<file path="src/rtl/mem_bank.sv">
`default_nettype none
// ============================================================================
//  Module   : mem_bank
//  Desc     : Single memory endpoint. Requests are queued in an in-order FIFO,
//             executed one at a time against a local word array, and answered
//             after a fixed delay through a valid/ready response port.
//  Revision : 1.0 - initial release
// ============================================================================
module mem_bank #(
    parameter int MEM_ADDR  = 0,
    parameter int DEPTH     = 16,
    parameter int DATA_W    = 32,
    parameter int ADDR_W    = 8,
    parameter int NCORES    = 2,
    parameter int TXID_W    = 4,
    parameter int REQ_DEPTH = 4,
    parameter int RSP_DELAY = 2,
    parameter int SRC_W     = (NCORES > 1) ? $clog2(NCORES) : 1
) (
    input  logic              clk,
    input  logic              rst,
    input  logic              req_valid,
    output logic              req_ready,
    input  logic              req_wr,
    input  logic [ADDR_W-1:0] req_addr,
    input  logic [DATA_W-1:0] req_data,
    input  logic [SRC_W-1:0]  req_src,
    input  logic [TXID_W-1:0] req_txid,
    output logic              rsp_valid,
    input  logic              rsp_ready,
    output logic              rsp_wr,
    output logic              rsp_err,
    output logic [DATA_W-1:0] rsp_data,
    output logic [SRC_W-1:0]  rsp_dst,
    output logic [TXID_W-1:0] rsp_txid,
    output logic [7:0]        rsp_mem
);

    localparam int IDX_W = (DEPTH > 1) ? $clog2(DEPTH) : 1;
    localparam int PTR_W = (REQ_DEPTH > 1) ? $clog2(REQ_DEPTH) : 1;
    localparam int CNT_W = $clog2(REQ_DEPTH + 1);
    localparam int ENT_W = 1 + ADDR_W + DATA_W + SRC_W + TXID_W;

    localparam logic [1:0]       c_idle  = 2'd0;
    localparam logic [1:0]       c_wait  = 2'd1;
    localparam logic [1:0]       c_resp  = 2'd2;
    localparam logic [CNT_W-1:0] c_full  = CNT_W'(REQ_DEPTH);
    localparam logic [PTR_W-1:0] c_last  = PTR_W'(REQ_DEPTH - 1);
    localparam logic [3:0]       c_delay = 4'(RSP_DELAY);
    localparam logic [32:0]      c_depth = 33'(DEPTH);

    logic [1:0]        r_state;
    logic [3:0]        r_cnt;
    logic [PTR_W-1:0]  r_wptr;
    logic [PTR_W-1:0]  r_rptr;
    logic [CNT_W-1:0]  r_count;
    logic [ENT_W-1:0]  r_fifo [REQ_DEPTH];
    logic [DATA_W-1:0] r_mem  [DEPTH];

    logic              r_rsp_wr;
    logic              r_rsp_err;
    logic [DATA_W-1:0] r_rsp_data;
    logic [SRC_W-1:0]  r_rsp_dst;
    logic [TXID_W-1:0] r_rsp_txid;

    logic              w_push;
    logic              w_pop;
    logic [ENT_W-1:0]  w_head;
    logic              w_h_wr;
    logic [ADDR_W-1:0] w_h_addr;
    logic [DATA_W-1:0] w_h_data;
    logic [SRC_W-1:0]  w_h_src;
    logic [TXID_W-1:0] w_h_txid;
    logic [IDX_W-1:0]  w_idx;
    logic              w_oob;
    logic [DATA_W-1:0] w_rsp_data;

    // Ready depends only on occupancy, so a full FIFO never bypasses a pop.
    assign req_ready = (r_count < c_full);
    assign w_push    = req_valid && req_ready;
    assign w_pop     = (r_state == c_idle) && (r_count != '0);

    assign w_head = r_fifo[r_rptr];
    assign {w_h_wr, w_h_addr, w_h_data, w_h_src, w_h_txid} = w_head;

    // Range check uses the full address so high bits cannot alias into the array.
    assign w_idx      = IDX_W'(w_h_addr);
    assign w_oob      = (33'(w_h_addr) >= c_depth);
    assign w_rsp_data = w_oob ? '0 : (w_h_wr ? w_h_data : r_mem[w_idx]);

    assign rsp_valid = (r_state == c_resp);
    assign rsp_wr    = r_rsp_wr;
    assign rsp_err   = r_rsp_err;
    assign rsp_data  = r_rsp_data;
    assign rsp_dst   = r_rsp_dst;
    assign rsp_txid  = r_rsp_txid;
    assign rsp_mem   = 8'(MEM_ADDR);

    // FIFO payload storage; occupancy tracking makes a reset here unnecessary.
    always_ff @(posedge clk) begin
        if (w_push) begin
            r_fifo[r_wptr] <= {req_wr, req_addr, req_data, req_src, req_txid};
        end
    end

    // FIFO pointers and occupancy; simultaneous push and pop leave the count alone.
    always_ff @(posedge clk or posedge rst) begin
        if (rst) begin
            r_wptr  <= '0;
            r_rptr  <= '0;
            r_count <= '0;
        end else begin
            if (w_push) begin
                r_wptr <= (r_wptr == c_last) ? '0 : r_wptr + 1'b1;
            end
            if (w_pop) begin
                r_rptr <= (r_rptr == c_last) ? '0 : r_rptr + 1'b1;
            end
            case ({w_push, w_pop})
                2'b10:   r_count <= r_count + 1'b1;
                2'b01:   r_count <= r_count - 1'b1;
                default: r_count <= r_count;
            endcase
        end
    end

    // Execute/delay/respond sequencer; response fields are frozen at execute time.
    always_ff @(posedge clk or posedge rst) begin
        if (rst) begin
            r_state    <= c_idle;
            r_cnt      <= '0;
            r_rsp_wr   <= 1'b0;
            r_rsp_err  <= 1'b0;
            r_rsp_data <= '0;
            r_rsp_dst  <= '0;
            r_rsp_txid <= '0;
        end else begin
            case (r_state)
                c_idle: begin
                    if (w_pop) begin
                        r_rsp_wr   <= w_h_wr;
                        r_rsp_err  <= w_oob;
                        r_rsp_data <= w_rsp_data;
                        r_rsp_dst  <= w_h_src;
                        r_rsp_txid <= w_h_txid;
                        r_cnt      <= c_delay;
                        r_state    <= (c_delay == 4'd0) ? c_resp : c_wait;
                    end
                end
                c_wait: begin
                    if (r_cnt <= 4'd1) begin
                        r_state <= c_resp;
                    end else begin
                        r_cnt <= r_cnt - 4'd1;
                    end
                end
                c_resp: begin
                    if (rsp_ready) begin
                        r_state <= c_idle;
                    end
                end
                default: r_state <= c_idle;
            endcase
        end
    end

    // Word array; out-of-range writes are discarded.
    always_ff @(posedge clk or posedge rst) begin
        if (rst) begin
            for (int i = 0; i < DEPTH; i++) begin
                r_mem[i] <= '0;
            end
        end else if (w_pop && w_h_wr && !w_oob) begin
            r_mem[w_idx] <= w_h_data;
        end
    end

endmodule
`default_nettype wire

</file>
<file path="config.mk">
export PLATFORM = ihp-sg13g2
export DESIGN_NAME = mem_bank
export DESIGN_NICKNAME = d
export VERILOG_FILES = /design/src/rtl/mem_bank.sv
export SDC_FILE = /design/constraint.sdc
export NUM_CORES = 1
export LEC_CHECK = 0
export BUFFER_PORTS_ARGS = -buffer_cell sg13g2_buf_2
export CORE_MARGIN = 20
export CORE_UTILIZATION = 43
export CTS_BUF_LIST = sg13g2_buf_8
export DETAILED_ROUTE_END_ITERATION = 8
export GPL_ROUTABILITY_DRIVEN = 0
export MAX_ROUTING_LAYER = Metal4
export PLACE_DENSITY_LB_ADDON = 0.25
export SETUP_SLACK_MARGIN = 0.5
export SYNTH_ARGS = -nofsm -noshare
export SYNTH_HDL_FRONTEND = slang
export SYNTH_SLANG_ARGS = --single-unit
</file>
<file path="constraint.sdc">
create_clock -name clk -period 14.2 [get_ports clk]
set_clock_uncertainty 0.1 [all_clocks]
set_input_delay 0.71 -clock clk [delete_from_list [all_inputs] [get_ports clk]]
set_output_delay 0.71 -clock clk [all_outputs]
set_load 0.02 [all_outputs]
</file>
Yosys cells after proc, flatten, opt, wreduce, memory -nomap -nowiden
Memories as Yosys holds them, arrays and structs flattened.
Index checks and enable logic that the tools add are counted.
- flip-flop bits (word level): 564
- bits in writable memories: 184
- bits of input ports: 50
- output and inout bits: 49
- logic and storage cells: 81
- memories kept: 1
- memory list (memory ; words ; bits a word ; rd ports ; clocked after Yosys merged registers in ; write ports ; RTL line ; RTL):
    r_fifo ; 4 ; 46 ; 1 ; 0 ; 1 ; 57 ; logic [ENT_W-1:0] r_fifo [REQ_DEPTH];
- add/subtract/negate cells: 5
- magnitude comparators: 5
- eq/ne operators: 10
- mux-type cells: 20
- bitwise gates (word level): 1
- reductions and logical operators: 13
- operator list (kind ; number):
    bitwise mux 512 bit ; 1
    2-to-1 mux 32 bit ; 5
    binary-select mux 32 bit (select 4 bit) ; 1
    demux 32 bit (select 4 bit) ; 1
    2-to-1 mux 2 bit ; 5
    == test 2 bit, second input constant ; 4
    greater-or-equal comparator 8 x 5 -> 1 bit, second input constant ; 1
    2-to-1 mux 4 bit ; 2
    one-hot mux 4 bit (2 select lines) ; 1
    != test 2 bit, second input constant ; 3
    one-hot mux 2 bit (3 select lines) ; 1
    one-hot mux 3 bit (2 select lines) ; 1
    AND reduction 3 bit ; 2
    greater-or-equal comparator 5 bit, second input constant ; 1
    logical AND 1 bit ; 5
    < comparator 5 x 1 -> 1 bit, second input constant ; 1
    inverter 4 -> 5 bit ; 1
    adder 2 x 1 -> 2 bit, second input constant ; 2
    == test 2 x 1 -> 1 bit, second input constant ; 2
    less-or-equal comparator 4 x 1 -> 1 bit, second input constant ; 1
    nonzero test 2 bit ; 2
    subtractor 4 x 1 -> 4 bit, second input constant ; 1
    adder 3 x 1 -> 3 bit, second input constant ; 1
    < comparator 3 bit, second input constant ; 1
    other kinds (7) ; 8

Logic depth before layout (Yosys ltp)
Gate-level depths: netlist of the first run.
An unclocked memory read counts as a cell.
- depth in word-level cells: 7
- mapped depth: 11
- mapped depth without buffers: 5

Worst setup path after synthesis of the first run
Ideal clock, no wire load.
- path kind: input -> register
- start point: input port req_valid
- end point: memory r_fifo[0][36] (netlist bit)
- arrival time: 1.533 ns
- data required time: 13.978 ns
- setup slack: 12.445 ns
- cell stages on the path: 7
- path buffers: 3
- cells stage by stage: nor2b_1 buf_2 inv_1 nor3_1 buf_2 buf_2 mux2_1
- cells in the longest elaborated chain, start to end: 3
- ends and longest elaborated chain (element ; RTL line ; RTL):
    start: declaration ; 22 ; input logic req_valid,
    logical AND 1 bit ; 80 ; assign w_push = req_valid && req_ready;
    2-to-1 mux 1 bit ; 101 ; if (w_push) begin
    2-to-1 mux 1 bit (not written as such) ; 102 ; r_fifo[r_wptr] <= {req_wr, req_addr, req_data, req_src, req_txid};
    end: declaration ; 57 ;
No other way between the ends.

Final worst setup path of the first run
- start point: register r_rptr[0]
- end point: register r_mem[188] (netlist bit)
- cells in the longest elaborated chain, start to end: 7
- ends and longest elaborated chain (element ; RTL line ; RTL):
    start: declaration ; 55 ; logic [PTR_W-1:0] r_rptr;
    start signal: assignment ; 117 ; r_rptr <= (r_rptr == c_last) ? '0 : r_rptr + 1'b1;
    memory (4 x 46 bit) * ; - ;
    inverter 4 -> 5 bit (not written as such) ; 174 ; r_mem[w_idx] <= w_h_data;
    greater-or-equal comparator 5 bit (not written as such) or < comparator 5 x 1 -> 1 bit (tied branches) ; 174 ;
    logical AND 1 bit (not written as such) ; 174 ;
    2-to-1 mux 32 bit (not written as such) ; 174 ;
    demux 32 bit (select 4 bit) ; 174 ;
    bitwise mux 512 bit ; 174 ;
    end signal: indexed assignment ; 174 ;
    end: declaration ; 58 ; logic [DATA_W-1:0] r_mem [DEPTH];
Every way passes the cells marked *; elsewhere a longest branch is shown, timed or not.
A chain may end at the register's enable or synchronous reset.

==> results of run 1 <==
-- cell type report --
class                      instances  area share [%]
inverter                          17           0.143
timing repair buffer             425            4.92
clock buffer                     114            4.07
clock inverter                     1         0.00824
sequential                       748            55.5
multi-input combinational       1143            33.3
tie                              192            2.11
-- cell families (layout without fill, tap and decap cells) --
family                 count (synthesis)  count (layout)
multiplexers                         869             869
flip-flops                           748             748
buffers and inverters                259             557
AO/OA/AOI/OAI                        141             141
AND/OR/NAND/NOR                      125             125
XOR/XNOR                               8               8
other                                  2             192
-- cell usage after synthesis (4+ instances only) --
| master | n | area [µm²] |
|---|---|---|
| sg13g2_mux2_1 | 697 | 12600 |
| sg13g2_nor2b_1 | 6 | 54.4 |
| sg13g2_mux4_1 | 172 | 6550 |
| sg13g2_buf_1 | 53 | 385 |
| sg13g2_buf_2 | 72 | 653 |
| sg13g2_inv_1 | 16 | 87.1 |
| sg13g2_xnor2_1 | 6 | 87.1 |
| sg13g2_buf_8 | 74 | 1750 |
| sg13g2_nor2_1 | 6 | 43.5 |
| sg13g2_and3_1 | 33 | 419 |
| sg13g2_buf_4 | 42 | 610 |
| sg13g2_or4_1 | 4 | 58.1 |
| sg13g2_nand3_1 | 5 | 45.4 |
| sg13g2_nand2_1 | 43 | 312 |
| sg13g2_o21ai_1 | 71 | 644 |
| sg13g2_a22oi_1 | 66 | 716 |
| sg13g2_or3_1 | 4 | 50.8 |
| sg13g2_nor3_2 | 8 | 131 |
| sg13g2_nand4_1 | 4 | 43.5 |
| sg13g2_dfrbpq_1 | 748 | 36600 |
-- stage by stage --
stage                     std cells  worst slack (ns)  util (%)
final                          2640             10.45      46.5
after global placement         2525             10.58      44.6
after floorplan                2342              3.72         -
after detailed placement       2525             10.50      44.6
after CTS                      2640             10.48      46.5
after global routing           2640             10.25      46.5
-- worst register-to-register path, stage by stage (launching register included) --
cell and delay, ns:
sg13g2_dfrbpq_1 0.42, sg13g2_buf_1 0.39, sg13g2_buf_1 0.36, sg13g2_mux4_1 0.32, sg13g2_buf_1 0.22, sg13g2_buf_1 0.28, sg13g2_nand4_1 0.65, sg13g2_buf_1 0.40
sg13g2_buf_1 0.30, sg13g2_mux2_1 0.19
-- power by group through the flow --
stage	sequential, mW	clock, mW	combinational [mW]
2_1_floorplan	4.18	0	2.18
3_3_place_gp	4.19	0	2.63
3_5_place_dp	4.21	0	2.66
4_1_cts	4.18	1.11	2.67
5_1_grt	4.23	1.19	2.83
6_report	4.18	1.11	2.65
-- registers in the layout, summed over array words and instances (netlist names), 2 cells and up --
| signal | count |
|---|---|
| r_mem | 512 |
| r_fifo | 184 |
| rsp_data | 32 |
| r_cnt | 4 |
| rsp_txid | 4 |
| r_count | 3 |
| r_rptr | 2 |
| r_state | 2 |
| r_wptr | 2 |
-- routing by layer --
layer / up-vias / GRT usage, % / routed length [µm]
Metal5: - / - / 0
Metal4: 0 / 0.137 / 1870
Metal3: 247 / 14.9 / 56300
Metal2: 9435 / 20.0 / 60800
Metal1: 9508 / - / -
-- how the worst max path moves through the flow --
stage	start	to	slack (ns)	depth (start not counted)
floorplan	rst	r_cnt[0]	3.72	1
global placement	r_rptr[0]	r_mem[47]	10.58	10
detailed placement	r_rptr[0]	r_mem[162]	10.50	9
CTS	r_rptr[0]	r_mem[166]	10.48	9
global route	r_rptr[0]	r_mem[46]	10.25	10
finish	r_rptr[0]	r_mem[188]	10.45	9
==> results.md, run 1 <==
Synthesis:
- After synthesis, the share of cell area in mux cells is a little under a third.
- The main combinational cell family by area after synthesis is multiplexers.
- After Yosys synthesis, XOR and XNOR cells account for less than 1% of the synthesized area.
- Among all flip-flop cells after synthesis, the most frequent one is sg13g2_dfrbpq_1.
- The portion of the post-synthesis area used by sequential elements is between 50 and 60%.
- In this run, synthesis produced a sequential element count of 748.
- For this run, the number of Yosys warnings is 1.
- Each instance of the synthesized netlist takes up on average between 20 and 30 µm².
- The number of cells produced by synthesis is between 2000 and 2500.
- The post-synthesis cell area is between 60000 and 70000 µm².
- The number of distinct standard cells referenced by the synthesized netlist is 34.
- Of the total synthesized cell area, the portion taken by AND, OR, NAND and NOR gates is approximately 2.1%.
- The synthesized netlist devotes 2.25% of its cell area to compound gates.

Finish:
- The share of post-route cells with drive strength above 1 is 8.26%.
- From synthesis to final layout, the design area changed by 6.24%.
- Summing all multi-input logic gate instances after layout gives ~22000 µm².
- Leaving out fill and tap cells, the most frequent cell in the layout is sg13g2_dfrbpq_1.
- The layout net count is between 2000 and 3000.
- In the final layout, flip-flops and latches occupy ~37000 µm².
- The post-route cell area is 66100 µm².
- Leaving out fill and tap cells, the most frequent cells in the layout are sg13g2_dfrbpq_1, sg13g2_mux2_1, sg13g2_buf_1.
- The total of fill cells in the finished design is around 7600.
- 0 antenna diodes ended up in the layout.

Clocking:
- TritonCTS built the clock tree.
- The root buffer cell chosen for the clock tree is sg13g2_buf_8.
- The buffers inserted during post-CTS setup optimization is 0.
- The clock buffer count from CTS is 111.
- Clock tree synthesis found a total of ~750 sinks.
- The clock transition at the registers of the reported paths is roughly 0.030 ns.
- For the worst-skew pair, the clock arrives at the later sink with an insertion delay of 0.41 ns.
- For this design, the CTS-stage hold fixing added 0 buffers.
- The count of instances resized after the clock tree is built is 0.
- The number of H-tree levels is 4.
- In this run the deepest clock path goes through 3 buffers.

Timing:
- The number of max-fanout violations in the final report is 1.
- The tightest hold margin is 0.169 ns.
- The number of max-slew violations in the final report is 0.
- Derived from the worst setup path, the maximum achievable clock frequency is 0.266 GHz.
- The total count of hold-check failures in the final report is 0.
- The total negative setup slack is 0 ns.
- The shortest clock period the worst path allows after layout is 3.75 ns.
- Setup violations remaining at the end of the flow were counted as 0.
- Setup repair after global routing left no endpoint under its margin.
- At the pin with the least slew margin, the transition time is roughly 0.88 ns.
- The final critical path takes up 26.4% of the cycle.
- The headroom to the max-slew limit is about two thirds.

Global routing:
- The first global-routing pass estimated about 180000 µm of wire.
- The number of antenna violations at the first check in global routing was 0.
- Global routing finished with a remaining overflow of 0.
- The largest net degree at the start of global routing is 17.
- The number of global-route vias before repair is between 20000 and 25000.
- Global routing used between 10% and 20% of the available tracks.

Detailed routing:
- The remaining number of nets flagged by the antenna check after routing is 0.
- Wires add up to between 100000 and 150000 µm.
- Dividing the detail-routed wire length by the instance count gives 45.1 µm.
- After the first detailed-routing iteration, the DRC count stood at between 700 and 800.
- Before antenna repair, the detailed router went through 4 iterations.
- In the routed design, unresolved DRC markers number 0.
- The via count is about 19000.
- After detailed routing, the number of vias per cell comes to just over 7.

Worst setup path:
- The flop-to-flop setup slack is ~10 ns.
- The worst setup path is captured at a register.
- For the worst setup path, the data required time is around 14 ns.
- The master of the slowest instance on the critical path is sg13g2_nand4_1.
- The capture instance of the worst register-to-register path is r_mem[188].
- The category of the most critical setup path is reg2reg.
- The largest fanout of any net on the critical path is 8.
- The critical path's largest stage delay is roughly 0.65 ns.
- In this run the critical register-to-register path is launched from r_rptr[0].
- Grouping stages by cell kind, the critical path spends the most delay in buffers and inverters.
- The critical path startpoint category is a register.
- The number of cells on the worst reg-to-reg path is 9.
- Counting stages on the worst path, the most repeated cell is sg13g2_buf_1.
- The combined buffer and inverter count along the critical path is 6.
- At the worst endpoint, the arrival time is slightly below 4 ns.
- The signal on the critical path passes through buf_1 -> buf_1 -> mux4_1 -> buf_1 -> buf_1 -> nand4_1 -> buf_1 -> buf_1 -> mux2_1.

Hold path:
- The kind of path behind the tightest hold check is reg2reg.
- Along the worst hold path, the cell count comes to 2.
- In this run the most critical hold path is launched from r_cnt[3].
- For hold timing, the worst endpoint is r_cnt[3].

Die:
- The total die area is around 180000 µm².
- Tap insertion was completed with 0 tapcells.
- The site row count is 99.
- The standard cell core area is 142000 µm².
- For this configuration, the core starts out at a cell density of 43.8%.
- The overall die height is 420 µm.
- The boundary pin count is 99.
- Measured along the x axis, the die boundary spans 420 µm.

Placed design:
- Port buffering added 90 buffers.
- Once detailed placement completed, the half-perimeter wirelength came to ~87000 µm.
- The placed cell area is between 60000 and 70000 µm².

Pwr:
- The share of total power consumed by net switching is about 25%.
- The leakage component of the power is 5190 nW.
- The power consumption is 7.94 mW.
- In this run, the combinational gates consume ~33% of the power.
- The clock network is responsible for between 10% and 20% of the overall power.
- Power spread over the standard cell area amounts to ~120 nW/µm².
- The internal power is about 6.0 mW.
- The share of power burned in registers is between 50% and 60%.
- For this design the total switching power over the nets is approximately 2 mW.
- VDD sags by at most about 0.0018 V.

Run status:
- The checks that failed: max-fanout violations.
- The run finished, with violations left.

Flow run:
- The max-capacitance violation count is 0.
No activity file was read; power rests on OpenSTA's default activity.
==> run 2, diff against run 1 <==
==> constraint.sdc (replaced) <==
create_clock -name clk -period 3.74 [get_ports clk]
set_clock_uncertainty 0.1 [all_clocks]
set_input_delay 0.187 -clock clk [delete_from_list [all_inputs] [get_ports clk]]
set_output_delay 0.187 -clock clk [all_outputs]
set_load 0.02 [all_outputs]
==> run 2 against run 1 <==
  * Design area up 1.6%
  * Global-route usage up 0.094 points
  * The run still ends with max-fanout violations unresolved
  * Hold slack better by 0.0056 ns
  * Largest cell class unchanged
  * Combinational power rose to 3.8 times the previous value
  * Clock-buffer cell count fell by 1
  * Wire length increased by 0.75%
  * Maximum frequency is 25% higher
  * Critical path depth down 1
  * Worst setup slack got worse by 9.7 ns
  * Non-clock buffer count up 76
  * Clock power rose to 3.8 times the previous value
==> results.md, run 2 (synthesis gave the netlist of run 1 again) <==
Finish:
- The flip-flop count of the largest register, all copies and words added is 512 (unchanged).
- The register with the highest flop count is r_mem.
- The layout net count is 2764 (+2.8%).
- The share of post-route cells with drive strength above 1 is 8.58% (+0.32 points).
- Leaving out fill and tap cells, the most frequent cells in the layout are sg13g2_dfrbpq_1, sg13g2_mux2_1, sg13g2_buf_1.
- The total inserted antenna cells is 0 (unchanged).
- The utilization of the core after routing is 47.2% (+0.73 points).
- The area growth from synthesis to layout is 7.92%.
- Leaving out fill and tap cells, the most frequent cell in the layout is sg13g2_dfrbpq_1.

Detailed routing:
- The number of optimization iterations in the first detailed-route pass is 4 (unchanged).
- The via count was 19300 (+0.59%).
- The total wire length after detailed routing was 120000 µm (+0.75%).
- The average vias per placed instance came to 7.10 (-2.3%).
- The count of routing violations after the opening detailed-route iteration was 874 (+9.9%).
- The remaining number of nets flagged by the antenna check after routing is 0 (unchanged).
- The wire length per cell is 44.1 µm (-2.1%).
- The number of remaining DRC errors is 0 (unchanged).

Global routing:
- The largest net degree at the start of global routing was 17 (unchanged).
- The total congestion overflow is 0 (unchanged).
- The global-route usage over all layers is 12.0% (+0.094 points).
- The global-route wire length before repair is 177000 µm (+0.65%).
- The number of global-route vias before repair came to 21800 (+1.0%).
- The number of antenna violations at the first check in global routing came to 0 (unchanged).

Timing:
- Setup repair after global routing left no endpoint under its margin.
- The shortest clock period the worst path allows after layout is 3.00 ns (-0.751 ns).
- The final worst-path setup slack is 0.737 ns (-9.71 ns).
- The highest attainable clock frequency is 0.333 GHz (+25%).
- The part of the cycle the worst path needs was 80.3% (+54 points).
- The number of max-slew violations in the final report is 0 (unchanged).
- The total negative setup slack is 0 ns (unchanged).
- The headroom to the max-slew limit is 68.4% (+3.5 points).
- The number of failing setup endpoints in the final timing report is 0 (unchanged).
- The number of max-fanout violations in the final report is 1 (unchanged).
- The total count of hold-check failures in the final report came to 0 (unchanged).
- The tightest hold margin was 0.175 ns (+0.00564 ns).
- The slew at the pin closest to its max-slew limit is 0.791 ns (-0.0866 ns).

Worst setup path:
- The arrival time of data at the critical path endpoint is 3.18 ns (-0.75 ns).
- The category of the most critical setup path is reg2reg.
- The worst setup path is captured at a register.
- The critical path startpoint category is a register.
- The largest fanout of any net on the critical path is 8 (unchanged).
- The required time at the endpoint of the critical path is 3.92 ns (-10.46 ns).

Clocking:
- The number of H-tree levels is 4 (unchanged).
- The number of sinks on the clock net is 748 (unchanged).
- Clock tree synthesis selected as its root buffer the cell sg13g2_buf_8.
- The clock latency on the worst-skew pair is 0.41 ns (about the same).
- The deepest clock path buffer count is 3 (unchanged).
- The CTS tree is done.
- The clock transition at the registers of the reported paths is 0.03 ns (about the same).
- The clock buffer count from CTS came to 111 (unchanged).
- The count of instances resized after the clock tree is built came to 0 (unchanged).
- The buffers inserted during post-CTS setup optimization came to 0 (unchanged).

Die:
- The total die area was 177000 µm² (unchanged).
- The initial cell density of the core is 43.8% (unchanged).
- The standard cell core area was 142000 µm² (unchanged).
- The boundary pin count is 99 (unchanged).
- The number of tapcells is 0 (unchanged).
- The site row count came to 99 (unchanged).
- The overall die height is 420 µm (unchanged).
- The horizontal extent of the die was 420 µm (unchanged).

Hold path:
- The kind of path behind the tightest hold check is reg2reg.

Pwr:
- The worst ir drop on vdd is 0.00448 V (+140%).
- The power per standard cell area is 449 nW/µm² (+270%).
- The leakage component of the power is 5130 nW (-1.2%).

Placed design:
- The detailed placement HPWL was 87000 µm (+0.33%).
- The number of buffers inserted by port buffering is 90 (unchanged).
- The worst setup slack before clock tree synthesis is 0.757 ns (-9.74 ns).

Run status:
- The run finished, with violations left.
- The checks that failed: max-fanout violations.

Flow run:
- The max-capacitance violation count is 0 (unchanged).
run 2: final cells by class:
type,instances,area [µm²]
tie cells,192,1390
repair buffers,501,4300
clock inverters,3,18.1
clock buffers,113,2670
inverters,17,99.8
multi-input cells,1143,22000
fillers,7579,75000
flip-flops and latches,748,36600
run 2: critical path, stage by stage (launching register included):
cell and delay, ns:
sg13g2_dfrbpq_1 0.31, sg13g2_buf_1 0.29, sg13g2_mux4_1 0.37, sg13g2_nor2_2 0.08, sg13g2_buf_1 0.17, sg13g2_buf_1 0.26
sg13g2_nand4_1 0.67, sg13g2_buf_1 0.41, sg13g2_mux2_1 0.20
run 2: report_power, final:
part	internal [mW]	switching, mW
clock	2.22	1.96
sequential	14.8	1.02
combinational	5.55	4.52
total	22.6	7.51
run 2: path summary, 6_finish.rpt:
path / start / end / slack, ns / cells after the start
max: r_rptr[1] / r_mem[307] / 0.74 / 8
min: r_cnt[3] / r_cnt[3] / 0.17 / 2
max reg2reg: r_rptr[1] / r_mem[307] / 0.74 / 8
min reg2reg: r_cnt[3] / r_cnt[3] / 0.17 / 2
max in group asynchronous: rst / rsp_data[1] / 2.01 / 8
min in group asynchronous: rst / r_mem[174] / 0.33 / 3
run 2: metal layers:
layer / share of wire [%] / global-route usage, % / wire length, µm
Metal2: 51 / 20.1 / 61000
Metal3: 48 / 15.1 / 57500
Metal4: 1.2 / 0.0754 / 1420
Metal5: 0 / - / 0
run 2: metrics by stage:
stage	instances	power, mW	cell area [µm²]
4_1_cts	2717	30.2	67100
2_1_floorplan	2342	23.9	63600
3_3_place_gp	2552	25.8	63600
3_5_place_dp	2552	26.0	63600
6_report	2717	30.1	67100
5_1_grt	2717	31.3	67100
run 2: repair_timing:
action | in CTS | in global routing
hold endpoints to repair | 190 | 0
setup endpoints to repair | 0 | 0
hold buffers | 49 | 0
==> run 3, diff against run 2 <==
==> constraint.sdc (replaced) <==
create_clock -name clk -period 2.7 [get_ports clk]
set_clock_uncertainty 0.1 [all_clocks]
set_input_delay 0.135 -clock clk [delete_from_list [all_inputs] [get_ports clk]]
set_output_delay 0.135 -clock clk [all_outputs]
set_load 0.02 [all_outputs]
==> run 3 against run 2 <==
  * The flow still finishes with violations (max-fanout violations)
  * Non-clock buffer count up 53
  * Hold slack improved by 0.0012 ns
  * Clock power increased by 39%
  * Critical path depth did not move
  * Largest cell class unchanged
  * Global-route usage fell by 0.057 points
  * Worst setup slack worse by 0.13 ns
  * Wire length fell by 0.35%
  * Sequential power grew 38%
  * Register-to-register slack got worse by 0.13 ns
  * First-iteration DRC count is 14% lower
  * Design area rose by 1.2%
==> results.md, run 3 (synthesis gave the netlist of run 1 again) <==
Worst setup path:
- The critical path's largest stage delay is 0.38 ns (-0.29 ns).
- The combined buffer and inverter count along the critical path is 3 (-1).
- The path length in cells of the critical path is 8 (unchanged).
- The largest fanout of any net on the critical path came to 8 (unchanged).
- The last element of the critical path is rsp_data[14].
- The logic depth of the worst register-to-register path was 8 (unchanged).
- In this run the critical register-to-register path is captured at rsp_data[14].
- The most critical setup path has its startpoint at r_rptr[0].
- The master of the slowest instance on the critical path is sg13g2_mux4_1.
- Walking the worst path, the cells encountered are mux4_1 -> buf_2 -> buf_2 -> buf_1 -> mux4_1 -> a22oi_1 -> and3_1 -> o21ai_1.
- The flop-to-flop setup slack is 0.61 ns (-0.13 ns).
- The setup path with the least slack is of type reg2reg.
- The arrival time of data at the critical path endpoint was 2.27 ns (-0.91 ns).
- The startpoint identified for the worst register-to-register timing path is r_rptr[0].
- Among cell families on the critical path, the largest total delay comes from multiplexers.
- The required time at the endpoint of the critical path was 2.87 ns (-1.05 ns).
- The critical path startpoint category is a register.
- The element type at the critical path end is a register.

Timing:
- The final worst-path setup slack came to 0.606 ns (-0.131 ns).
- The number of failing setup endpoints in the final timing report was 0 (unchanged).
- The part of the cycle the worst path needs was 77.6% (-2.7 points).
- The headroom to the max-slew limit is 81.5% (+13 points).
- Setup repair after global routing left no endpoint under its margin.
- The total negative setup slack is 0 ns (unchanged).
- The total count of hold-check failures in the final report is 0 (unchanged).
- The shortest clock period the worst path allows after layout is 2.09 ns (-0.909 ns).
- The highest attainable clock frequency is 0.478 GHz (+43%).
- The tightest hold margin is 0.176 ns (+0.00122 ns).
- The slew at the pin closest to its max-slew limit is 0.463 ns (-0.328 ns).
- The number of max-fanout violations in the final report is 1 (unchanged).
- The number of max-slew violations in the final report is 0 (unchanged).

Clocking:
- The clock transition at the registers of the reported paths was 0.03 ns (about the same).
- The number of H-tree levels came to 4 (unchanged).
- The number of sinks on the clock net was 748 (unchanged).
- The clock latency on the worst-skew pair was 0.40 ns (about the same).
- The deepest clock path buffer count is 3 (unchanged).
- The CTS tree is done.
- The clock buffer count from CTS is 111 (unchanged).
- The master cell of the clock root buffer is sg13g2_buf_8.

Detailed routing:
- The detailed-routing wirelength on Metal2 is 61200 µm (+0.44%).
- The wire length per cell is 43.1 µm (-2.2%).
- The number of optimization iterations in the first detailed-route pass is 5 (+1).
- The count of routing violations after the opening detailed-route iteration is 748 (-14%).
- The average vias per placed instance is 7.03 (-1.0%).
- The wire length on Metal3 is 56600 µm (-1.5%).
- The remaining number of nets flagged by the antenna check after routing was 0 (unchanged).
- The amount of wire on Metal4 after detailed routing is 1610 µm (+13%).
- The via count was 19500 (+0.90%).
- The number of remaining DRC errors was 0 (unchanged).
- The total wire length after detailed routing came to 119000 µm (-0.35%).

Pwr:
- The share of total power consumed by net switching is 24.7% (-0.24 points).
- The power per standard cell area is 616 nW/µm² (+37%).
- The clock group share of total power is 13.9% (about the same).
- The power consumption was 41.8 mW (+39%).
- The worst ir drop on vdd is 0.00693 V (+55%).
- The share of power burned in registers is 52.5% (-0.2 points).
- The relative contribution of combinational cells to total power is 33.5% (about the same).
- The internal power came to 31.5 mW (+39%).
- The net switching power came to 10.3 mW (+38%).
- The leakage component of the power came to 5100 nW (-0.49%).

Finish:
- The share of post-route cells with drive strength above 1 is 11.9% (+3.3 points).
- The flip-flop count of the largest register, all copies and words added is 512 (unchanged).
- Ranked by flip-flop count, first place goes to r_mem.
- The utilization of the core after routing is 47.8% (+0.55 points).
- The total of fill cells in the finished design came to 7526 (-0.70%).
- Leaving out fill and tap cells, the most frequent cells in the layout are sg13g2_dfrbpq_1, sg13g2_mux2_1, sg13g2_buf_1.
- The library cell used most frequently in the layout, excluding fill and tap cells, is sg13g2_dfrbpq_1.
- The area growth from synthesis to final layout is 9.17%.
- The combined area of the multi-input logic cells was 22000 µm² (about the same).
- The total inserted antenna cells is 0 (unchanged).
- The layout net count is 2817 (+1.9%).
- The area taken by flip-flops and latches was 36600 µm² (about the same).

Die:
- The number of tapcells is 0 (unchanged).
- The standard cell core area is 142000 µm² (unchanged).
- The boundary pin count is 99 (unchanged).
- The overall die height was 420 µm (unchanged).
- The initial cell density of the core came to 43.8% (unchanged).
- The total die area came to 177000 µm² (unchanged).
- The horizontal extent of the die is 420 µm (unchanged).
- The site row count is 99 (unchanged).

Global routing:
- The largest net degree at the start of global routing is 17 (unchanged).
- The number of global-route vias before repair is 22100 (+1.5%).
- The number of antenna violations at the first check in global routing came to 0 (unchanged).
- The global-route wire length before repair is 177000 µm (-0.15%).
- The global-route usage over all layers is 12.0% (-0.057 points).
- The total congestion overflow is 0 (unchanged).

Run status:
- The final reports fail on max-fanout violations.
- The flow ran to the end, but the final reports show violations.

Placed design:
- The worst setup slack before clock tree synthesis is 0.148 ns (-0.609 ns).
- The detailed placement HPWL is 87900 µm (+1.1%).
- The number of buffers inserted by port buffering came to 90 (unchanged).

Flow run:
- The max-capacitance violation count is 0 (unchanged).

Hold path:
- The kind of path behind the tightest hold check is reg2reg.
run 3: routing by layer:
layer / track usage [%] / up-vias / share of wire [%]
Metal5: - / - / 0
Metal4: 0.177 / 0 / 1.3
Metal3: 14.9 / 212 / 47
Metal2: 20.0 / 9477 / 51
Metal1: - / 9787 / -
run 3: worst reg2reg max path: cells and delay by family, from the launching register on:
| family | cells | stage delay, ns |
|---|---|---|
| multiplexers | 2 | 0.66 |
| buffers and inverters | 3 | 0.64 |
| flip-flops | 1 | 0.27 |
| AO/OA/AOI/OAI | 2 | 0.16 |
| AND/OR/NAND/NOR | 1 | 0.15 |
run 3: layout make-up:
type | count | share of cell area, %
clock buffers | 114 | 3.96
clock inverters | 1 | 0.00802
inverters | 17 | 0.158
multi-input cells | 1143 | 32.4
flip-flops and latches | 748 | 54.0
tie cells | 192 | 2.05
repair buffers | 554 | 7.43
run 3: power groups by stage:
stage          logic [mW]  registers (mW)  clock network, mW
4_1_cts              14.0            22.0               5.87
3_3_place_gp         13.8            22.1                  0
6_report             14.0            22.0               5.82
2_1_floorplan        11.5            21.6                  0
3_5_place_dp         13.9            22.1                  0
5_1_grt              15.0            22.3               6.24
run 3: worst min path at each step:
stage | slack (ns) | startpoint | cells past startpoint | end
detailed placement | 0.17 | r_cnt[3] | 2 | r_cnt[3]
finish | 0.18 | r_cnt[3] | 2 | r_cnt[3]
global route | 0.14 | req_data[7] | 3 | r_fifo[3][12]
global placement | 0.16 | r_cnt[3] | 2 | r_cnt[3]
CTS | 0.14 | rsp_ready | 4 | r_state[1]
floorplan | 0.13 | req_wr | 2 | r_fifo[0][45]
run 3: metrics by stage:
step	cells	instance area, µm²
3_5_place_dp	2582	64100
4_1_cts	2766	67800
3_3_place_gp	2582	64100
2_1_floorplan	2342	63600
5_1_grt	2769	67900
6_report	2769	67900
run 3: repair_timing:
item                                    CTS  global route
endpoints found under the setup margin  446           132
pin swaps                                 8             1
setup buffers                            20             3
endpoints found under the hold margin   191             0
hold buffers                             49             0
resized for setup                        15            22
